[src/rtl/adder_32.sv]
// adder_32: 32-bit carry-lookahead adder with carry-out and signed overflow, plus registered copies.
// Latency: 0 cycles on the combinational outputs, 1 cycle on the *_reg outputs; no handshake or backpressure.

module adder_32_cla16 (
    input  logic [15:0] in_a,
    input  logic [15:0] in_b,
    input  logic        in_c,
    output logic [15:0] out_s,
    output logic        out_c
);
    logic [15:0] g;
    logic [15:0] p;
    logic [15:0] c;
    logic [3:0]  gg;
    logic [3:0]  gp;
    logic [4:0]  gc;

    always_comb begin
        g  = in_a & in_b;
        p  = in_a ^ in_b;
        gg = '0;
        gp = '0;
        c  = '0;
        gc = '0;

        // Group generate/propagate for each 4-bit group.
        for (int i = 0; i < 4; i++) begin
            gg[i] = g[4*i+3]
                  | (p[4*i+3] & g[4*i+2])
                  | (p[4*i+3] & p[4*i+2] & g[4*i+1])
                  | (p[4*i+3] & p[4*i+2] & p[4*i+1] & g[4*i]);
            gp[i] = &p[4*i +: 4];
        end

        // Second-level lookahead: carry into each group from the block carry-in.
        gc[0] = in_c;
        gc[1] = gg[0] | (gp[0] & in_c);
        gc[2] = gg[1] | (gp[1] & gg[0]) | (gp[1] & gp[0] & in_c);
        gc[3] = gg[2] | (gp[2] & gg[1]) | (gp[2] & gp[1] & gg[0])
              | (gp[2] & gp[1] & gp[0] & in_c);
        gc[4] = gg[3] | (gp[3] & gg[2]) | (gp[3] & gp[2] & gg[1])
              | (gp[3] & gp[2] & gp[1] & gg[0])
              | (gp[3] & gp[2] & gp[1] & gp[0] & in_c);

        for (int i = 0; i < 4; i++) begin
            c[4*i]   = gc[i];
            c[4*i+1] = g[4*i] | (p[4*i] & gc[i]);
            c[4*i+2] = g[4*i+1] | (p[4*i+1] & g[4*i])
                     | (p[4*i+1] & p[4*i] & gc[i]);
            c[4*i+3] = g[4*i+2] | (p[4*i+2] & g[4*i+1])
                     | (p[4*i+2] & p[4*i+1] & g[4*i])
                     | (p[4*i+2] & p[4*i+1] & p[4*i] & gc[i]);
        end

        out_s = p ^ c;
        out_c = gc[4];
    end
endmodule

module adder_32 (
    input  logic        clk,
    input  logic        in_reset_n,
    input  logic [31:0] in_x,
    input  logic [31:0] in_y,
    input  logic        in_carry,
    output logic [31:0] out_sum,
    output logic        out_carry,
    output logic        out_overflow,
    output logic [31:0] out_sum_reg,
    output logic        out_carry_reg,
    output logic        out_overflow_reg
);
    logic        lo_carry;
    logic [31:0] sum_reg_d;
    logic [31:0] sum_reg_q;
    logic        carry_reg_d;
    logic        carry_reg_q;
    logic        overflow_reg_d;
    logic        overflow_reg_q;

    adder_32_cla16 u_lo (
        .in_a  (in_x[15:0]),
        .in_b  (in_y[15:0]),
        .in_c  (in_carry),
        .out_s (out_sum[15:0]),
        .out_c (lo_carry)
    );

    adder_32_cla16 u_hi (
        .in_a  (in_x[31:16]),
        .in_b  (in_y[31:16]),
        .in_c  (lo_carry),
        .out_s (out_sum[31:16]),
        .out_c (out_carry)
    );

    assign out_overflow = (in_x[31] == in_y[31]) && (out_sum[31] != in_x[31]);

    always_comb begin
        sum_reg_d      = out_sum;
        carry_reg_d    = out_carry;
        overflow_reg_d = out_overflow;
    end

    always_ff @(posedge clk or negedge in_reset_n) begin
        if (!in_reset_n) begin
            sum_reg_q      <= '0;
            carry_reg_q    <= 1'b0;
            overflow_reg_q <= 1'b0;
        end else begin
            sum_reg_q      <= sum_reg_d;
            carry_reg_q    <= carry_reg_d;
            overflow_reg_q <= overflow_reg_d;
        end
    end

    assign out_sum_reg      = sum_reg_q;
    assign out_carry_reg    = carry_reg_q;
    assign out_overflow_reg = overflow_reg_q;
endmodule

[config.mk]
export PLATFORM = ihp-sg13g2
export DESIGN_NAME = adder_32
export DESIGN_NICKNAME = d
export VERILOG_FILES = /design/src/rtl/adder_32.sv
export SDC_FILE = /design/constraint.sdc
export NUM_CORES = 1
export LEC_CHECK = 0
export BUFFER_PORTS_ARGS = -buffer_cell sg13g2_buf_2
export CORE_UTILIZATION = 44
export DETAILED_ROUTE_END_ITERATION = 6
export PLACE_DENSITY = 0.79
export SYNTH_ARGS = -nofsm -noshare
export SYNTH_HDL_FRONTEND = slang
export SYNTH_SLANG_ARGS = --single-unit
[constraint.sdc]
create_clock -name clk -period 1.95 [get_ports clk]
set_input_delay 0.195 -clock clk [delete_from_list [all_inputs] [get_ports clk]]
set_output_delay 0.195 -clock clk [all_outputs]
set_load 0.01 [all_outputs]
-- Yosys cells after proc, flatten, opt, wreduce, memory -nomap -nowiden
Index checks and enable logic that the tools add are counted.
Widths: inputs -> output; s select.
- reductions and logical operators: 9
- eq/ne operators: 2
- bitwise gates (word level): 242
- operators with widths (operator ; number):
    $and 1x1->1 ; 144
    $or 1x1->1 ; 92
    $xor 16x16->16 ; 4
    $and 16x16->16 ; 2
    $reduce_and 4->1 ; 8
    $eq 1x1->1 ; 1
    $logic_and 1x1->1 ; 1
    $ne 1x1->1 ; 1
- word-level logic and storage cells: 256
- flip-flop bits (word level): 34
- bits of input ports: 67
- output and inout bits: 68

-- Depth between registers and ports, before layout
Gate-level depths: netlist of run 1.
- depth in word-level cells: 17
- mapped depth: 12
- mapped depth without buffers: 12

-- Hierarchy
Synthesis of run 1 repeated with hierarchy kept, for this count alone.
- cells, all modules: 299
- area, all modules: 4428.6 um^2
- by module, submodules not included (module ; area each (um^2) ; cells each ; seq. area each (um^2) ; instances):
    adder_32_cla16 ; 1366.1 ; 131 ; 0.0 ; 2
    adder_32 ; 1696.5 ; 37 ; 1665.6 ; 1

-- Worst setup path before layout of run 1
OpenSTA, ideal clock, no wires.
- path kind: input to output
- start: input in_x[4]
- end: output out_overflow
- buffers on the path: 0
- setup slack: 83 ps
- stages on the path: 12
- arrival time: 1672 ps
- required time: 1755 ps
- cell sequence: xnor2_1 > nor3_2 > nor2_1 > a22oi_1 > nand4_1 > o21ai_1 > a22oi_1 > nor3_1 > nor3_2 > a221oi_1 > nor2_1 > mux2_1
- word-level cells in the longest chain between the ends: 14
- elaborated cells between the ends (all ways): 20
- those cells by class: eq/ne: 1; bitwise: 17; reduce/logical: 2
- ends and longest elaborated chain (item ; line ; text):
    start, declared ; 63 ; input logic [31:0] in_x,
    $and 16x16->16 ; 19 ; g = in_a & in_b;
    $and 1x1->1 ; 31 ; | (p[4*i+3] & p[4*i+2] & p[4*i+1] & g[4*i]);
    $or 1x1->1 ; 31 ;
    $and 1x1->1 ; 41 ; gc[4] = gg[3] | (gp[3] & gg[2]) | (gp[3] & gp[2] & gg[1])
    $or 1x1->1 ; 41 ;
    $or 1x1->1 ; 42 ; | (gp[3] & gp[2] & gp[1] & gg[0])
    $or 1x1->1 (*) ; 43 ; | (gp[3] & gp[2] & gp[1] & gp[0] & in_c);
    $and 1x1->1 (*) ; 40 ; | (gp[2] & gp[1] & gp[0] & in_c);
    $or 1x1->1 (*) ; 40 ;
    $and 1x1->1 (*) ; 52 ; | (p[4*i+2] & p[4*i+1] & p[4*i] & gc[i]);
    $or 1x1->1 (*) ; 52 ;
    $xor 16x16->16 (*) ; 55 ; out_s = p ^ c;
    $ne 1x1->1 (*) ; 97 ; assign out_overflow = (in_x[31] == in_y[31]) && (out_sum[31] != in_x[31]);
    $logic_and 1x1->1 (*) ; 97 ;
    end, declared ; 68 ; output logic out_overflow,
Mark *: on every way between the ends. The rest lies on a longest branch, timed or not.

-- Worst setup path in the final report of run 1
- start: input in_x[1]
- end: output out_sum[19]
- word-level cells in the longest chain between the ends: 10
- elaborated cells between the ends (all ways): 16
- those cells by class: bitwise: 15; reduce/logical: 1
- ends and longest elaborated chain (item ; line ; text):
    $and 16x16->16 / $xor 16x16->16 (equally long branches) ; 19, 20 ;
    $and 1x1->1, on equally long branches ; 30, 31 ;
    $or 1x1->1 / $and 1x1->1 (equally long branches) ; 30, 31 ;
    $or 1x1->1 ; 31 ;
    $and 1x1->1 ; 42 ;
    $or 1x1->1 ; 42 ;
    $or 1x1->1 (*) ; 43 ;
    $and 1x1->1 (*) ; 52 ;
    $or 1x1->1 (*) ; 52 ;
    $xor 16x16->16 (*) ; 55 ;
    end, declared ; 66 ; output logic [31:0] out_sum,
Marks and branches as above.

==> results of run 1 <==
-- per-stage QoR --
step                      TNS, ns  area (um2)  hold slack, ns
after floorplan                 0        4330           0.292
after global placement      -1.50        6130           0.423
after detailed placement    -3.06        6130           0.420
after CTS                   -1.10        6780           0.178
after global routing        -6.17        6970           0.193
final                       -2.56        6970           0.188
-- metal layers --
metal | up-vias | track usage
Metal5 | - | 0
Metal3 | 95 | 0.121
Metal4 | 0 | 0.0120
Metal1 | 1556 | -
Metal2 | 1360 | 0.265
-- cell usage after synthesis (all sizes together) --
| cell | count |
|---|---|
| a21o | 14 |
| a21oi | 21 |
| a221oi | 8 |
| a22oi | 4 |
| and2 | 5 |
| and3 | 2 |
| dfrbpq | 34 |
| inv | 21 |
| mux2 | 1 |
| nand2 | 23 |
| nand2b | 2 |
| nand3 | 15 |
| nand3b | 4 |
| nand4 | 1 |
| nor2 | 34 |
| nor2b | 2 |
| nor3 | 10 |
| nor4 | 1 |
| o21ai | 24 |
| or2 | 3 |
| xnor2 | 43 |
| xor2 | 21 |
-- worst max-delay path by stage --
stage            start  cells after the start      endpoint  slack, ns
2_1_floorplan  in_x[4]                     12  out_overflow       0.08
3_3_place_gp   in_x[4]                     14  out_overflow      -0.17
3_5_place_dp   in_x[4]                     15   out_sum[22]      -0.27
4_1_cts        in_y[5]                     15     out_carry      -0.13
5_1_grt        in_x[1]                     16   out_sum[19]      -0.46
6_report       in_x[1]                     16   out_sum[19]      -0.29
-- cells by family after synthesis --
| kind of cell | Yosys count | share of synthesized area |
|---|---|---|
| flip-flops | 34 | 0.384 |
| XOR/XNOR | 64 | 0.214 |
| AO/OA/AOI/OAI | 71 | 0.172 |
| multiplexers | 1 | 0.00419 |
| buffers and inverters | 21 | 0.0264 |
| AND/OR/NAND/NOR | 102 | 0.199 |
-- critical path, delay by kind of cell --
| kind | cells | cell delay [ns] |
|---|---|---|
| compound gates | 8 | 1.06 |
| xor+xnor | 1 | 0.15 |
| buf+inv | 4 | 0.41 |
| simple gates | 3 | 0.22 |
-- report_power, final --
group | switching, W | internal, W | total (W)
clock | 0.000183 | 0.000178 | 0.000361
combinational | 0.000410 | 0.000401 | 0.000812
sequential | 0.0000227 | 0.00112 | 0.00114
-- repair_timing --
action / CTS / global route
gates cloned: 0 / 0
pin swaps: 29 / 27
setup buffers: 39 / 21
endpoints found under the setup margin: 17 / 24
resized for setup: 27 / 27
-- area by class of cell --
type	count	area [um2]
inverter	21	114
timing repair buffer	253	2340
multi-input combinational	238	2680
sequential	34	1670
clock inverter	6	32.7
fill	421	2380
clock buffer	9	131
==> results by group, run 1 <==
Place
  • Port-buffer cells: about 130
  • Detailed Place HPWL: 9.79 mm
  • Placed instance count: 507
  • Dpl ws: -0.275 ns
  • GP Congestion: approximately 0.54

Clock tree
  • Clk root buf: buf_4
  • Max Root-Sink Buffers: 2
  • TritonCTS clock tree: built
  • Num CTS Buffers: 9
  • Hold-fix buffers, CTS: 0
  • Clk sinks: 34
  • H-tree lvl count: 3
  • Clock transition at path regs: about 0.04 ns

Setup path
  • Worst EP arrival: around 2.1 ns
  • Critical Path RT: between 1.5 and 2 ns
  • Crit start category: primary input
  • CP cell instances: buf_16, nor2_2, nor2_2, a221oi_1, buf_1, nand3b_1, a21o_1, o21ai_1, buf_2, a21oi_2, o21ai_1, o21ai_1, a21oi_1, o21ai_1, xnor2_1, buf_2
  • Crit path kind: primary input to output port
  • Nature of the critical path endpoint: output port
  • Delay of the slowest critical-path stage: ~0.21 ns
  • Crit-path slowest cell: a221oi_1
  • CP Max Fanout: 3
  • Most used cell, CP: o21ai_1

STA
  • Setup violators final: 19
  • Slew @ Worst Pin: ~0.27 ns
  • Final hold violation count: 0
  • Minimum clock period: 2.24 ns
  • Pins over their fanout limit: 0
  • Unrepaired setup endpoints after global routing: yes
  • Final slew viol count: 0
  • Fmax: 446 MHz
  • Final period util: 1.15
  • Fin worst setup slack: -0.292 ns
  • Max_slew headroom: 0.893

GRT
  • First-pass GRT wire length: between 15 and 20 mm
  • Vias in the first global route: 2,927
  • Overflow after GRT: 0
  • Total GRT Usage: 0.0947
  • Largest net degree at the start of global routing: 9
  • Initial antenna violation count: 0

Layout
  • Most common cell after layout, fill and taps aside: buf_2
  • Layout Area Growth over Synthesis: 60.7%
  • Ant diodes: 0
  • Most frequent cells in the layout: buf_2, buf_1, xnor2_1
  • Utilization after layout: 0.745
  • Proportion of layout cells with a drive suffix above 1: 0.332
  • Max reg flops: 32
  • # nets final: between 600 and 700
  • Layout Cells excl Fill: approximately 560

Synthesis
  • Synth warn: 1
  • Synth top area share: 0.384
  • Post-Synthesis Cells: about 290
  • Mapped Area: about 4300 um2
  • Largest cells by area after synthesis: dfrbpq_1, xnor2_1, xor2_1, nor2_1, o21ai_1
  • Syn nets: 360
  • Register area share after synthesis: 0.384
  • Average cell area after synthesis: about 15 um2
  • Area leader, netlist: dfrbpq_1
  • Seq cells post-synth: 34
  • Distinct cells, synth: 23

Job
  • Total of max-cap violations: 0

Hold path
  • Hold Path Stages: 3
  • Hold Crit Start: in_x[31]
  • Worst Hold Endpoint: out_carry_reg
  • Worst hold path type: primary input to flip-flop

Route
  • Max layer used: Metal4
  • Total number of vias: about 3,000
  • Final ANT Viol Nets: 0
  • Drt initial violations: approximately 170
  • Metal4 wire len: a little over 800 um
  • Routed WL per cell: between 20 and 25 um
  • Final WL: 12.9 mm
  • Metal2 wire length: roughly 7.4 mm
  • First drt pass iteration count: 4
  • DR WL Metal3: 4.68 mm
  • DRC: 0
  • Vias/cell: roughly 5.4

Pwr
  • Total power: 0.00231 W
  • Leakage: slightly above 200 nW
  • Peak supply drop: between 4 and 5 mV
  • Cell Pwr Density: ~330 nW/um2

Status
  • Outcome: finished, violations left
  • Failing checks: negative setup slack

Floorplanning
  • Core area: ~9300 um2
  • Initial Utilization: 0.464
  • Die Ht: 134 um
  • Num tapcells: 0
  • FP Rows: 25
  • I/O pin cnt: roughly 140
  • Die ar.: between 15,000 and 20,000 um2
  • Die Width: ~130 um
No activity file was read; power rests on OpenSTA's default activity.
==> run 2, diff against run 1 <==
Settings changed: CORE_ASPECT_RATIO from default to 0.5.
Clock period 1.95 ns to 1.92 ns, I/O delays scaled along.
==> results by group, run 2 (same netlist as run 1, synthesis figures left out) <==
Status
  • Outcome: finished, violations left
  • Failing checks: negative setup slack

Clock tree
  • Clock transition at path regs: about 0.030 ns
  • Clk root buf: buf_8
  • Num CTS Buffers: 9
  • H-tree lvl count: 3
  • Clk sinks: 34
  • Hold-fix buffers, CTS: 0
  • Max Root-Sink Buffers: 2
  • TritonCTS clock tree: built

GRT
  • First-pass GRT wire length: a little under 20 mm
  • Total GRT Usage: 0.0922
  • Overflow after GRT: 0
  • Initial antenna violation count: 0
  • Largest net degree at the start of global routing: 9
  • Metal3 Resource Use GR: 0.108
  • Vias in the first global route: approximately 3,000
  • GR peak layer: Metal2
  • Metal2 Use GR: 0.286
  • Metal4 Resource Use GR: 0.00128

Setup path
  • Critical Path RT: ~1.7 ns
  • Worst EP arrival: between 2 and 2.5 ns
  • Crit path kind: primary input to output port
  • Nature of the critical path endpoint: output port
  • Crit start category: primary input
  • CP Max Fanout: 3

Job
  • Total of max-cap violations: 0

Route
  • First drt pass iteration count: 4
  • Total number of vias: between 3,000 and 4,000
  • Vias/cell: approximately 5.5
  • Routed WL per cell: roughly 24 um
  • Drt initial violations: 237
  • DRC: 0
  • Final WL: between 10 and 15 mm
  • Final ANT Viol Nets: 0

Layout
  • Max reg flops: 32
  • Layout Area Growth over Synthesis: 64.5%
  • # nets final: 648
  • Post-route cell area: roughly 7100 um2
  • Layout Cells excl Fill: about 600
  • Most common cell after layout, fill and taps aside: buf_2
  • Ant diodes: 0
  • Most frequent cells in the layout: buf_2, buf_1, xnor2_1
  • Proportion of layout cells with a drive suffix above 1: 0.308

STA
  • Final slew viol count: 0
  • Pins over their fanout limit: 0
  • Minimum clock period: 2.33 ns
  • TNS Setup: -4.33 ns
  • Final hold violation count: 0
  • Slew @ Worst Pin: 0.256 ns
  • Final period util: 1.21
  • Setup violators final: 26
  • Max_slew headroom: 0.898
  • Fin worst setup slack: -0.413 ns
  • Fmax: around 430 MHz
  • Unrepaired setup endpoints after global routing: yes

Pwr
  • Total power: around 0.0026 W
  • Cell Pwr Density: roughly 360 nW/um2
  • Peak supply drop: a little under 10 mV
  • Leakage: around 210 nW

Floorplanning
  • Core area: between 9000 and 10,000 um2
  • Die ar.: 18,400 um2
  • Die Ht: approximately 110 um
  • Num tapcells: 0
  • FP Rows: 18
  • Die Width: roughly 180 um
  • Initial Utilization: 0.456
  • I/O pin cnt: 135

Place
  • GP Congestion: 0.539
  • Placed instance count: 513
  • Dpl cell area: approximately 6000 um2
  • Port-buffer cells: between 100 and 150
  • Detailed Place HPWL: 9.24 mm

Hold path
  • Worst hold path type: primary input to asynchronous set/reset pin
## run 2: worst max-delay path, stage by stage
cell     delay (ns)
buf_8          0.06
xnor2_1        0.14
buf_1          0.10
buf_1          0.07
buf_1          0.06
buf_1          0.06
buf_1          0.06
buf_1          0.06
buf_1          0.06
buf_1          0.07
buf_1          0.07
buf_1          0.08
buf_1          0.07
buf_1          0.08
buf_1          0.08
buf_1          0.07
buf_1          0.06
buf_1          0.07
buf_1          0.06
buf_1          0.06
buf_1          0.07
buf_1          0.07
buf_1          0.07
buf_1          0.08
xnor2_1        0.10
buf_2          0.12
## run 2: report_power, final
group / total [W] / switching (W) / internal, W
clock network: 0.000563 / 0.000211 / 0.000353
logic: 0.000834 / 0.000426 / 0.000408
registers: 0.00116 / 0.0000248 / 0.00114
total: 0.00256 / 0.000661 / 0.00190
## run 2: final timing paths
check | from | endpoint | slack [ns]
setup / recovery | in_x[5] | out_sum[5] | -0.41
hold / removal | in_reset_n | out_sum_reg[29] | 0.23
max in group asynchronous | in_reset_n | out_sum_reg[23] | 1.20
min in group clk | in_y[15] | out_sum_reg[15] | 0.28
## run 2: repair_timing
item	4_1_cts	5_1_grt
setup buffers	43	34
resized for setup	26	17
pin swaps	36	25
setup endpoints to repair	15	37
## run 2: layout make-up
class,count,area [um2]
Sequential cell,34,1670
Clock inverter,6,32.7
Inverter,21,114
Timing Repair Buffer,277,2420
Fill cell,417,2370
Multi-Input combinational cell,238,2690
Clock buffer,9,212
## run 2: stage by stage
stage	hold slack, ns	setup slack [ns]	util
2_1_floorplan	0.289	0.0589	-
3_3_place_gp	0.399	-0.182	0.650
3_5_place_dp	0.403	-0.274	0.650
4_1_cts	0.220	-0.143	0.731
5_1_grt	0.214	-0.522	0.750
6_report	0.231	-0.413	0.750
## run 2: metal layers
| metal | part of all wire | wire length [um] | up-vias |
|---|---|---|---|
| Metal3 | 0.33 | 4600 | 153 |
| Metal2 | 0.59 | 8140 | 1429 |
| Metal1 | - | - | 1607 |
| Metal4 | 0.074 | 1030 | 0 |
| Metal5 | 0 | 0 | - |
